--- config.mk ---
export PLATFORM = ihp-sg13g2
export DESIGN_NAME = io_bus_ctrl
export DESIGN_NICKNAME = d
export VERILOG_FILES = /design/src/rtl/io_bus_ctrl.sv
export SDC_FILE = /design/constraint.sdc
export NUM_CORES = 1
export LEC_CHECK = 0
export BUFFER_PORTS_ARGS = -buffer_cell sg13g2_buf_4
export CORE_ASPECT_RATIO = 1.4
export CORE_MARGIN = 20
export CORE_UTILIZATION = 43
export CTS_CLUSTER_SIZE = 7
export DETAILED_ROUTE_END_ITERATION = 8
export GPL_TIMING_DRIVEN = 0
export HOLD_SLACK_MARGIN = 0.15
export MAX_ROUTING_LAYER = Metal4
export SYNTH_ARGS = -nofsm -noshare
export SYNTH_HDL_FRONTEND = slang
export SYNTH_SLANG_ARGS = --single-unit
--- constraint.sdc ---
create_clock -name CLK -period 3.67 [get_ports CLK]
set_clock_uncertainty 0.15 [all_clocks]
set_input_delay 0.5505 -clock CLK [delete_from_list [all_inputs] [get_ports CLK]]
set_output_delay 0.5505 -clock CLK [all_outputs]
set_load 0.1 [all_outputs]
--- src/rtl/io_bus_ctrl.sv ---
// io_bus_ctrl: memory-mapped I/O block on the data-memory bus.
// Decodes 0xFFF0-0xFFFC, owns the HEX/LEDR/LEDG registers, debounces KEY/SW,
// latches key-press events and runs a free-running millisecond timer.
module io_bus_ctrl #(
  parameter int unsigned DBITS       = 16,
  parameter int unsigned DEB_CYCLES  = 500000,
  parameter int unsigned TICK_CYCLES = 50000
) (
  input  logic             CLK,
  input  logic             RESET,
  input  logic [DBITS-1:0] ADDR,
  input  logic [DBITS-1:0] DIN,
  input  logic             WE,
  output logic [DBITS-1:0] DOUT,
  output logic             SEL,
  input  logic [3:0]       KEY,
  input  logic [9:0]       SW,
  output logic [DBITS-1:0] HEX,
  output logic [9:0]       LEDR,
  output logic [7:0]       LEDG
);

  localparam int unsigned DW = (DEB_CYCLES > 1) ? $clog2(DEB_CYCLES) : 1;
  localparam int unsigned TW = (TICK_CYCLES > 1) ? $clog2(TICK_CYCLES) : 1;
  localparam logic [DW-1:0] DEB_LAST  = DW'(DEB_CYCLES - 1);
  localparam logic [TW-1:0] TICK_LAST = TW'(TICK_CYCLES - 1);

  // Word index within the I/O page (ADDR[3:1]); index 7 (0xFFFE) is unmapped.
  typedef enum logic [2:0] {
    R_KDATA = 3'd0,
    R_SDATA = 3'd1,
    R_KEVT  = 3'd2,
    R_TIMER = 3'd3,
    R_HEX   = 3'd4,
    R_LEDR  = 3'd5,
    R_LEDG  = 3'd6,
    R_NONE  = 3'd7
  } reg_sel_e;

  logic             io_hit;
  reg_sel_e         rsel;
  logic             wr;
  logic             unused_addr_lsb;

  logic [3:0]       key_s1, key_s2;
  logic [9:0]       sw_s1, sw_s2;
  logic [13:0]      syn;      // {SW, KEY} after the synchronizer
  logic [13:0]      stab;     // {SW, KEY} debounced; KEY part is raw active-low
  logic [13:0]      accept;
  logic [DW-1:0]    deb_cnt [14];

  logic [3:0]       kdata;
  logic [3:0]       press;
  logic [3:0]       kevt;
  logic [3:0]       kevt_clr;
  logic [TW-1:0]    presc;
  logic [DBITS-1:0] timer;

  assign io_hit          = &ADDR[DBITS-1:4];
  assign rsel            = reg_sel_e'(ADDR[3:1]);
  assign SEL             = io_hit && (rsel != R_NONE);
  assign wr              = WE && SEL;
  assign unused_addr_lsb = ADDR[0];

  assign syn      = {sw_s2, key_s2};
  assign kdata    = ~stab[3:0];
  assign press    = accept[3:0] & stab[3:0];
  assign kevt_clr = (wr && rsel == R_KEVT) ? DIN[3:0] : 4'h0;

  // Two-flop synchronizers for the asynchronous KEY and SW pins.
  always_ff @(posedge CLK) begin
    if (RESET) begin
      key_s1 <= 4'hF;
      key_s2 <= 4'hF;
      sw_s1  <= '0;
      sw_s2  <= '0;
    end else begin
      key_s1 <= KEY;
      key_s2 <= key_s1;
      sw_s1  <= SW;
      sw_s2  <= sw_s1;
    end
  end

  // A bit is accepted on its DEB_CYCLES-th consecutive cycle differing from stable.
  always_comb begin
    accept = '0;
    for (int unsigned i = 0; i < 14; i++) begin
      accept[i] = (syn[i] != stab[i]) && (deb_cnt[i] == DEB_LAST);
    end
  end

  // Per-bit debounce counters and stable levels.
  always_ff @(posedge CLK) begin
    if (RESET) begin
      stab <= {10'b0, 4'hF};
      for (int unsigned i = 0; i < 14; i++) begin
        deb_cnt[i] <= '0;
      end
    end else begin
      stab <= stab ^ accept;
      for (int unsigned i = 0; i < 14; i++) begin
        if ((syn[i] == stab[i]) || accept[i]) begin
          deb_cnt[i] <= '0;
        end else begin
          deb_cnt[i] <= deb_cnt[i] + DW'(1);
        end
      end
    end
  end

  // Sticky press events; a same-cycle press overrides the write-1-to-clear.
  always_ff @(posedge CLK) begin
    if (RESET) begin
      kevt <= '0;
    end else begin
      kevt <= (kevt & ~kevt_clr) | press;
    end
  end

  // Millisecond timer; a bus write loads it and restarts the prescaler.
  always_ff @(posedge CLK) begin
    if (RESET) begin
      presc <= '0;
      timer <= '0;
    end else if (wr && rsel == R_TIMER) begin
      presc <= '0;
      timer <= DIN;
    end else if (presc == TICK_LAST) begin
      presc <= '0;
      timer <= timer + DBITS'(1);
    end else begin
      presc <= presc + TW'(1);
    end
  end

  // Output registers written from the store path.
  always_ff @(posedge CLK) begin
    if (RESET) begin
      HEX  <= '0;
      LEDR <= '0;
      LEDG <= '0;
    end else if (wr) begin
      if (rsel == R_HEX)  HEX  <= DIN;
      if (rsel == R_LEDR) LEDR <= DIN[9:0];
      if (rsel == R_LEDG) LEDG <= DIN[7:0];
    end
  end

  // Combinational read mux; unmapped addresses return 0xDEAD.
  always_comb begin
    DOUT = DBITS'(16'hDEAD);
    if (io_hit) begin
      case (rsel)
        R_KDATA: DOUT = DBITS'(kdata);
        R_SDATA: DOUT = DBITS'(stab[13:4]);
        R_KEVT:  DOUT = DBITS'(kevt);
        R_TIMER: DOUT = timer;
        R_HEX:   DOUT = HEX;
        R_LEDR:  DOUT = DBITS'(LEDR);
        R_LEDG:  DOUT = DBITS'(LEDG);
        default: DOUT = DBITS'(16'hDEAD);
      endcase
    end
  end

endmodule
==> out/metrics.csv, run 1 <==
metric,value,unit
CTS H-tree lvls,3,
final period utilization,84.1,%
mux cell area share after synthesis,1.18,%
Crit. End Element,output port,
Die Y,382,um
chip width,284,um
"Hold Vio Cnt, Final",0,
DP Cell Count,2594,
CP Launch Type,input pin,
Metal2 WL,32300,um
Global Route Usage Sum,10.6,%
initial core utilization,43.8,%
Metal3 routed WL,29400,um
status,"finished, final reports clean",
post-synthesis compound-gate area fraction,3.16,%
max-fanout violation count,0,
Min-Delay Path Depth,2,
mean post-synth cell area,17.4,um^2
post-synthesis simple-gate area fraction,23.6,%
Clock transition at path regs,0.03,ns
Pwr Total,9.64,mW
worst r2r dst,deb_cnt[0][84],
Hold WC Path Type,register to register,
hold wc startpoint,kevt[2],
initial antenna violation count,0,
distinct cell type count after synthesis,37,
max_slew headroom,84.8,%
Crit Path Class,input pin to output port,
multi-input logic area,14200,um^2
largest net degree at the start of global routing,9,
post-CTS setup buffer count,0,
sequential fraction of the synthesis area,51.5,%
Initial DRC Count,709,
P per Cell Area,221,nW/um^2
r2r setup slk,1.78,ns
FILL cells,4524,
Top-Level Pins,100,
"flops & latches, synth",378,
Via density,5.33,
CTS buffer count,63,
Main synth FF type,dfrbpq_1,
fmax,324,MHz
via count,14300,
Worst-Margin Slew,0.381,ns
Leak,2640,nW
Yosys Warn Count,2,
die area,109000,um^2
XOR/XNOR Fraction of Synth Area,11.6,%
area growth from synthesis to layout,21.3,%
Post-CTS Resized,0,
Slew Limit Fails,0,
number of diodes,0,
r2r startpoint,deb_cnt[0][76],
Detailed Route WL,63100,um
area of the mapped netlist,35900,um^2
Final Instance Count excl. Fillers,2674,
register area,18500,um^2
Syn Inst Count,2070,
RSZ-0062 raised after global routing,no,
DP HPWL,49600,um
Metal4 wire len,1400,um
number of global-route vias before repair,15100,
VDD IR-drop max,6.50,mV
post-route ant nets,0,
Max-Cap Viols,0,
Worst Slack Setup Final,0.585,ns
crit path DAT,2.38,ns
GP Congestion,0.648,
PortBufs,90,
CP Max Fanout,8,
min Tclk post-route,3.09,ns
setup TNS,0,ns
final core occ,53.1,%
Setup WS pre-CTS,0.644,ns
clock sinks,378,
Worst Path Required,2.97,ns
first-pass iteration count of the detailed router,5,
reg2reg path depth,11,
drt drc,0,
CTS tree,done,
"Net count, final",2723,
final setup violation count,0,
Clock Latency Late Sink,0.28,ns
Root Buffer,buf_16,
Hold Path End,kevt[2],
core area,82000,um^2
tap cells,0,
Longest Clk Path Bufs,3,
first-pass GRT wire length,99900,um
# rows,89,
share of layout cells above drive strength 1,13.2,%
routed len/inst,23.6,um
total gr overflow,0,
largest family of logic cells by synthesized area,simple AND/OR/NAND/NOR gates,
==> state kept, by name, summed over array words and instances (netlist names) <==
name / count
HEX: 16
deb_cnt: 266
stab: 14
kevt: 4
sw_s2: 10
presc: 16
LEDG: 8
key_s1: 4
key_s2: 4
timer: 16
sw_s1: 10
LEDR: 10
==> Yosys cell counts, drive strengths merged (4+ instances only) <==
cell type  instances  area (um^2)
mux2              15          272
a221oi             8          116
nor2b             23          209
nor2             317         2340
nand2            183         1330
o21ai             38          345
and2              33          299
a22oi              5         54.2
and4              27          392
xor2             145         2100
mux4               4          152
nor3              38          381
inv               61          334
nor4              64          838
nand2b            25          238
or2               17          154
nand4             80          871
xnor2            141         2050
dfrbpq           378        18500
a21oi             67          619
or3               16          203
nand3            106          962
and3              15          191
buf              257         2860
==> worst max path at each step <==
stage	from	end	slack, ns	depth (start not counted)
final	ADDR[13]	DOUT[12]	0.58	11
after global routing	ADDR[13]	DOUT[12]	0.51	11
after CTS	ADDR[13]	DOUT[12]	0.64	11
after detailed placement	ADDR[13]	DOUT[12]	0.64	11
after global placement	ADDR[13]	DOUT[14]	1.02	9
after floorplan	ADDR[3]	DOUT[4]	0.91	7
==> critical path, cell delays in order <==
cell and delay, ns:
buf_4 0.06, and4_1 0.15, buf_2 0.10, and3_1 0.17
buf_2 0.13, buf_4 0.11, buf_1 0.19, buf_2 0.16
buf_1 0.26, nand3_1 0.28, buf_4 0.22
==> kinds of logic (layout without fill, tap and decap cells) <==
| group | count (synthesis) | count (layout) |
|---|---|---|
| AOI/OAI and AO/OA | 118 | 118 |
| xor gates and xnor gates | 286 | 286 |
| buffers and inverters | 318 | 545 |
| DFF | 378 | 378 |
| muxes | 19 | 19 |
| other | 1 | 378 |
| and+or+nand+nor | 950 | 950 |
==> final cells by class <==
cell class / instances / share of cell area [%]
Multi-Input combinational cell: 1373 / 32.6
Sequential cell: 378 / 42.5
Clock buffer: 65 / 6.77
Buffer: 257 / 6.57
Inverter: 61 / 0.766
Timing Repair Buffer: 162 / 4.51
Tie cell: 378 / 6.30
==> per-layer routing <==
| layer | GRT usage (%) | vias to the layer above | share of wire, % |
|---|---|---|---|
| Metal4 | 0.121 | 0 | 2.2 |
| Metal5 | - | - | 0 |
| Metal2 | 18.0 | 6177 | 51 |
| Metal3 | 13.1 | 203 | 47 |
| Metal1 | - | 7873 | - |
==> timing repair <==
| action | in CTS | in global routing |
|---|---|---|
| hold buffers | 15 | 0 |
| setup endpoints to repair | 0 | 0 |
| hold endpoints to repair | 15 | 0 |
==> cell usage in the layout (no fill, tap or decap) <==
cell type      synthesis  layout
dfrbpq_1             378     378
tiehi                  1     378
nor2_1               305     305
nand2_1              183     183
buf_1                 94     151
xor2_1               145     145
xnor2_1              141     141
buf_4                 37     127
nand3_1              106     106
buf_2                 93      93
nand4_1               80      80
buf_16                 1      66
a21oi_1               65      65
inv_1                 60      60
nor4_1                51      51
o21ai_1               38      38
and2_1                33      33
nor3_1                33      33
buf_8                 32      32
and4_1                27      27
nand2b_1              23      23
nor2b_1               23      23
or2_1                 17      17
or3_1                 16      16
and3_1                15      15
mux2_1                15      15
dlygate4sd3_1          0      15
nor4_2                13      13
nor2_2                12      12
a221oi_1               8       8
nor3_2                 5       5
a22oi_1                5       5
mux4_1                 4       4
nand3b_1               3       3
or4_1                  3       3
nand2b_2               2       2
a21oi_2                2       2
inv_2                  1       1
==> power by group <==
part	total, mW	internal, mW	switching, mW
registers	5.60	5.59	0.00696
clock network	3.82	2.57	1.24
logic	0.218	0.0854	0.133
==> stage by stage <==
step | area (um^2) | hold slack, ns
3_3_place_gp | 40000 | 0.0987
3_5_place_dp | 40400 | 0.101
4_1_cts | 43600 | 0.151
5_1_grt | 43600 | 0.167
6_report | 43600 | 0.155
2_1_floorplan | 38700 | 0.0964
(Power assumes the default switching activity.)
==> run 2: changes to the inputs <==
--- a/config.mk
+++ b/config.mk
@@ -5,6 +5,7 @@
 export SDC_FILE = /design/constraint.sdc
 export NUM_CORES = 1
 export LEC_CHECK = 0
+export ABC_AREA = 1
 export BUFFER_PORTS_ARGS = -buffer_cell sg13g2_buf_4
 export CORE_ASPECT_RATIO = 1.4
 export CORE_MARGIN = 20
==> constraint.sdc (replaced) <==
create_clock -name CLK -period 2.9 [get_ports CLK]
set_clock_uncertainty 0.15 [all_clocks]
set_input_delay 0.435 -clock CLK [delete_from_list [all_inputs] [get_ports CLK]]
set_output_delay 0.435 -clock CLK [all_outputs]
set_load 0.1 [all_outputs]
==> run 2 against run 1 <==
Against the previous run:
- die area is 8.5% lower
- core utilization increased by 1.3 points
- routed wire length shrank 7.2%
- via count is essentially flat
- sequential cell count stayed put
- sequential share of layout area up 3.2 points
- global-route usage is 0.081 points higher
==> out/metrics.csv, run 2 <==
metric,value,unit,change
crit path DAT,2.05,ns,was 2.38 ns
GR Util Metal4,0.0991,%,was 0.121%
number of global-route vias before repair,14400,,was 15100
status,"finished, final reports clean",,unchanged
"Net count, final",2738,,was 2723
Post-CTS Resized,0,,unchanged
total gr overflow,0,,unchanged
largest net degree at the start of global routing,9,,unchanged
Via density,5.30,,was 5.33
Syn Inst Count,2063,,was 2070
DP HPWL,46100,um,was 49600 um
slowest CP cell,nor2_1,,was nand3_1
cell accounting for the most synthesized area,dfrbpq_1,,unchanged
Worst-Margin Slew,0.590,ns,was 0.381 ns
distinct cell type count after synthesis,32,,was 37
Worst Slack Setup Final,0.268,ns,was 0.585 ns
die area,99400,um^2,was 109000 um^2
drt drc,0,,unchanged
initial core utilization,43.6,%,was 43.8%
RSZ-0062 raised after global routing,no,,unchanged
Detailed Route WL,58600,um,was 63100 um
mean post-synth cell area,15.7,um^2,was 17.4 um^2
clock sinks,378,,unchanged
Reg with most FFs,deb_cnt,,unchanged
Longest Clk Path Bufs,3,,unchanged
# rows,85,,was 89
Max-Cap Viols,0,,unchanged
Slew Limit Fails,0,,unchanged
Initial DRC Count,683,,was 709
Global Route Usage Sum,10.7,%,was 10.6%
CTS H-tree lvls,3,,unchanged
grt Metal3 use,12.8,%,was 13.1%
Crit. End Element,output port,,unchanged
P per Cell Area,299,nW/um^2,was 221 nW/um^2
max FFs per register,266,,unchanged
fmax,380,MHz,
first-pass iteration count of the detailed router,5,,unchanged
area of the mapped netlist,32500,um^2,was 35900 um^2
VDD IR-drop max,7.19,mV,was 6.50 mV
CTS Hold Bufs,44,,was 15
"flops & latches, synth",378,,unchanged
CP Buf/Inv Count,5,,was 8
first-pass GRT wire length,92400,um,was 99900 um
via count,14300,,about the same
Yosys top cell area share,57.1,%,was 51.5%
PortBufs,91,,was 90
Main synth FF type,dfrbpq_1,,unchanged
Root Buffer,buf_16,,unchanged
Worst Path Required,2.32,ns,was 2.97 ns
routed len/inst,21.8,um,was 23.6 um
max-fanout violation count,0,,unchanged
area growth from synthesis to layout,24.9,%,was 21.3%
gr busiest metal,Metal2,,unchanged
share of layout cells above drive strength 1,9.78,%,was 13.2%
chip width,272,um,was 284 um
Yosys Warn Count,2,,unchanged
min Tclk post-route,2.63,ns,
final period utilization,90.8,%,
synth top area cells,"dfrbpq_1 57%, nor2_1 8.0%, nor3_1 7.4%",,"was dfrbpq_1 52%, nor2_1 6.2%, xor2_1 5.9%"
Clock Latency Late Sink,0.29,ns,was 0.28 ns
CP peak stage delay,0.26,ns,was 0.28 ns
Worst path top cell family by delay,simple AND/OR/NAND/NOR gates,,was buffers and inverters
global routing usage on Metal2,18.7,%,was 18.0%
Setup WS pre-CTS,0.0897,ns,was 0.644 ns
initial antenna violation count,0,,unchanged
most frequent cells in the layout,"378 x dfrbpq_1, 378 x tiehi, 358 x nor2_1",,"was 378 x dfrbpq_1, 378 x tiehi, 305 x nor2_1"
CTS buffer count,63,,unchanged
crit path cell chain,buf_4 > nand4_1 > or3_1 > buf_1 > nor2_1 > buf_2 > buf_1 > nand4_1 > buf_4,,was buf_4 > and4_1 > buf_2 > and3_1 > buf_2 > buf_4 > buf_1 > buf_2 > buf_1 > nand3_1 > buf_4
final setup violation count,0,,unchanged
"count leader, synth",dfrbpq_1,,unchanged
sequential fraction of the synthesis area,57.1,%,was 51.5%
Top-Level Pins,100,,unchanged
max_slew headroom,76.5,%,was 84.8%
commonest cells in the netlist,"378 x dfrbpq_1, 358 x nor2_1, 310 x inv_1",,"was 378 x dfrbpq_1, 305 x nor2_1, 183 x nand2_1"
CP Launch Type,input pin,,unchanged
Leak,2330,nW,was 2640 nW
GP Congestion,0.639,,was 0.648
Clock transition at path regs,0.02,ns,was 0.03 ns
Crit Path Class,input pin to output port,,unchanged
post-CTS setup buffer count,0,,unchanged
Die Y,365,um,was 382 um
Hold WC Path Type,register to register,,unchanged
post-route ant nets,0,,unchanged
CTS tree,done,,unchanged
number of diodes,0,,unchanged
"Hold Vio Cnt, Final",0,,unchanged
setup TNS,0,ns,unchanged
core area,74500,um^2,was 82000 um^2
tap cells,0,,unchanged
CP Max Fanout,8,,unchanged
run 2: final timing paths:
kind                    end  cells after the start           start  slack (ns)
min          deb_cnt[0][26]                      2  deb_cnt[0][26]        0.15
min reg2reg  deb_cnt[0][26]                      2  deb_cnt[0][26]        0.15
max                 DOUT[2]                      9        ADDR[13]        0.27
max reg2reg   deb_cnt[0][8]                      9         stab[0]        0.86
run 2: report_power, final:
group | total (mW) | switching [mW] | internal [mW]
Combinational | 0.237 | 0.152 | 0.0847
Sequential | 7.08 | 0.00672 | 7.08
Clock | 4.81 | 1.56 | 3.25
Total | 12.1 | 1.72 | 10.4
run 2: routing by layer:
| metal | wire, um | vias to the layer above | share of wire, % |
|---|---|---|---|
| Metal1 | - | 7842 | - |
| Metal2 | 30200 | 6165 | 52 |
| Metal3 | 27000 | 254 | 46 |
| Metal4 | 1370 | 0 | 2.3 |
| Metal5 | 0 | - | 0 |
run 2: area by class of cell:
class                           instances  area [um^2]
Timing Repair Buffer                  184         2400
Fill cell                            4072        34000
Inverter                              310         1690
Tie cell                              378         2740
Sequential cell                       378        18500
Multi-Input combinational cell       1294        11600
Clock buffer                           65         2950
Buffer                                 80          602
run 2: per-stage QoR:
| stage | total power [mW] | instances | cell area (um^2) | utilization (%) | hold WS (ns) |
|---|---|---|---|---|---|
| after floorplan | 7.25 | 2440 | 35200 | - | 0.0956 |
| after global placement | 7.32 | 2531 | 36500 | 49.0 | 0.105 |
| after detailed placement | 7.34 | 2580 | 36900 | 49.5 | 0.108 |
| after CTS | 12.2 | 2689 | 40500 | 54.4 | 0.152 |
| after global routing | 12.4 | 2689 | 40500 | 54.4 | 0.156 |
| final | 12.1 | 2689 | 40500 | 54.4 | 0.150 |
run 2: cell families (layout without fill, tap and decap cells):
| family | count (synthesis) | count (layout) | synth area share, % |
|---|---|---|---|
| other | 1 | 378 | 0.0224 |
| xor gates and xnor gates | 35 | 35 | 1.57 |
| DFF | 378 | 378 | 57.1 |
| AOI/OAI and AO/OA | 175 | 175 | 5.14 |
| buffers and inverters | 390 | 639 | 7.05 |
| and+or+nand+nor | 1084 | 1084 | 29.2 |
run 2: tightest hold or removal path, cell delays in order (launching register included):
cell      delay [ns]
dfrbpq_1        0.17
a21oi_1         0.05
nor3_1          0.04
==> run 3: changes to the inputs <==
--- a/config.mk
+++ b/config.mk
@@ -10,6 +10,8 @@
 export CORE_ASPECT_RATIO = 1.4
 export CORE_MARGIN = 20
 export CORE_UTILIZATION = 43
+export CTS_BUF_LIST = sg13g2_buf_16
+export CTS_CLUSTER_DIAMETER = 40
 export CTS_CLUSTER_SIZE = 7
 export DETAILED_ROUTE_END_ITERATION = 8
 export GPL_TIMING_DRIVEN = 0
==> run 3 against run 2 <==
Against the previous run:
- the run now ends with fanout limit unresolved
- design area rose by 5.0%
- sequential cell count did not move
- sequential share of layout area fell by 2.2 points
- global-route usage rose by 0.16 points
- sequential power barely moved
- largest cell class unchanged
==> out/metrics.csv, run 3 (synthesis gave the netlist of run 2 again) <==
metric,value,unit,change
status,finished with violations,,"was finished, final reports clean"
violated checks,fanout limit,,
# rows,85,,unchanged
area growth from synthesis to layout,31.1,%,was 24.9%
DP HPWL,46100,um,unchanged
first-pass iteration count of the detailed router,5,,unchanged
Longest Clk Path Bufs,3,,unchanged
Hold WC Path Type,register to register,,unchanged
CTS buffer count,85,,was 63
post-route ant nets,0,,unchanged
CP Max Fanout,8,,unchanged
min Tclk post-route,2.65,ns,was 2.63 ns
Sw Ratio,15.0,%,was 14.2%
CTS H-tree lvls,4,,was 3
core area,74500,um^2,unchanged
clock sinks,378,,unchanged
Metal3 routed WL,27000,um,about the same
chip width,272,um,unchanged
Initial DRC Count,712,,was 683
setup TNS,0,ns,unchanged
drt drc,0,,unchanged
Detailed Route WL,59100,um,was 58600 um
Worst Path Required,2.32,ns,about the same
Global Route Usage Sum,10.9,%,was 10.7%
Clk pwr share,49.1,%,was 39.7%
"Hold Vio Cnt, Final",0,,unchanged
share of power burned in registers,49.2,%,was 58.4%
routed len/inst,21.4,um,was 21.8 um
total gr overflow,0,,unchanged
RSZ-0062 raised after global routing,no,,unchanged
die area,99400,um^2,unchanged
P per Cell Area,338,nW/um^2,was 299 nW/um^2
FILL cells,3916,,was 4072
Reg with most FFs,deb_cnt,,unchanged
Via density,5.22,,was 5.30
Slew Limit Fails,0,,unchanged
Psw,2.16,mW,was 1.72 mW
fmax,377,MHz,was 380 MHz
Worst-Margin Slew,0.559,ns,was 0.590 ns
most frequent cells in the layout,"378 x dfrbpq_1, 378 x tiehi, 358 x nor2_1",,unchanged
initial core utilization,43.6,%,unchanged
Crit Path Class,input pin to output port,,unchanged
number of diodes,0,,unchanged
PortBufs,91,,unchanged
Leak,2260,nW,was 2330 nW
Clock Latency Late Sink,0.32,ns,was 0.29 ns
Metal2 WL,30400,um,was 30200 um
first-pass GRT wire length,93600,um,was 92400 um
CP Launch Type,input pin,,unchanged
Max-Cap Viols,0,,unchanged
max_slew headroom,77.7,%,was 76.5%
max-fanout violation count,1,,was 0
number of global-route vias before repair,14600,,was 14400
Worst Slack Setup Final,0.246,ns,was 0.268 ns
Clock transition at path regs,0.02,ns,about the same
GP Congestion,0.639,,unchanged
Root Buffer,buf_16,,unchanged
Die Y,365,um,unchanged
final period utilization,91.5,%,was 90.8%
Top-Level Pins,100,,unchanged
crit path DAT,2.07,ns,was 2.05 ns
largest net degree at the start of global routing,17,,was 9
CTS tree,done,,unchanged
max FFs per register,266,,unchanged
post-CTS setup buffer count,0,,unchanged
VDD IR-drop max,5.88,mV,was 7.19 mV
Crit. End Element,output port,,unchanged
via count,14400,,was 14300
tap cells,0,,unchanged
Comb power frac,1.7,%,was 2.0%
Post-CTS Resized,0,,unchanged
final core occ,57.1,%,was 54.4%
"Net count, final",2770,,was 2738
share of layout cells above drive strength 1,11.5,%,was 9.78%
Internal Power,12.2,mW,was 10.4 mW
initial antenna violation count,0,,unchanged
Setup WS pre-CTS,0.0897,ns,unchanged
Metal4 wire len,1700,um,was 1370 um
final setup violation count,0,,unchanged
run 3: cell types whose count changed in the layout (fill, tap and decap cells not counted), sizes merged:
| cell | delta |
|---|---|
| buf | +35 |
| dlygate4sd3 | +10 |
| inv | +33 |
run 3: final cells by class:
cell class                 instances  area (um^2)  share of cell area (%)
multi-input combinational       1294        11600                    27.4
timing repair buffer             194         2560                    6.01
tie                              378         2740                    6.45
clock inverter                    33          263                   0.618
clock buffer                     100         4540                    10.7
inverter                         310         1690                    3.97
sequential                       378        18500                    43.5
buffer                            80          602                    1.42
run 3: metrics by stage:
stage | std cells | power, mW | hold slack [ns] | instance area (um^2)
final | 2767 | 14.4 | 0.136 | 42600
after CTS | 2767 | 14.5 | 0.152 | 42600
after floorplan | 2440 | 7.25 | 0.0956 | 35200
after detailed placement | 2580 | 7.34 | 0.108 | 36900
after global routing | 2767 | 14.7 | 0.166 | 42600
after global placement | 2531 | 7.32 | 0.105 | 36500
run 3: worst paths after layout:
path | end | startpoint | cells after the start | slack (ns)
max | DOUT[2] | ADDR[13] | 9 | 0.25
min | key_s2[3] | key_s1[3] | 1 | 0.14
max reg2reg | deb_cnt[0][10] | stab[0] | 9 | 0.86
min reg2reg | key_s2[3] | key_s1[3] | 1 | 0.14
run 3: per-layer routing:
layer | part of all wire (%) | up-vias | GRT usage, %
Metal5 | 0 | - | -
Metal3 | 46 | 266 | 13.0
Metal2 | 51 | 6210 | 18.9
Metal1 | - | 7958 | -
Metal4 | 2.9 | 0 | 0.0431
run 3: critical path, cell delays in order:
cell,delay [ns]
buf_4,0.06
nand4_1,0.16
or3_1,0.25
buf_1,0.17
nor2_1,0.25
buf_2,0.17
buf_1,0.19
nand4_1,0.19
buf_4,0.18
run 3: power groups by stage:
stage	logic (mW)	clock network, mW	registers [mW]
after floorplan	0.116	0	7.13
after global placement	0.186	0	7.14
after detailed placement	0.200	0	7.14
after CTS	0.239	7.13	7.08
after global routing	0.278	7.35	7.08
final	0.246	7.06	7.08
run 3: repair_timing:
item | in CTS | in global routing
setup endpoints to repair | 0 | 0
endpoints found under the hold margin | 59 | 0
hold buffers | 54 | 0
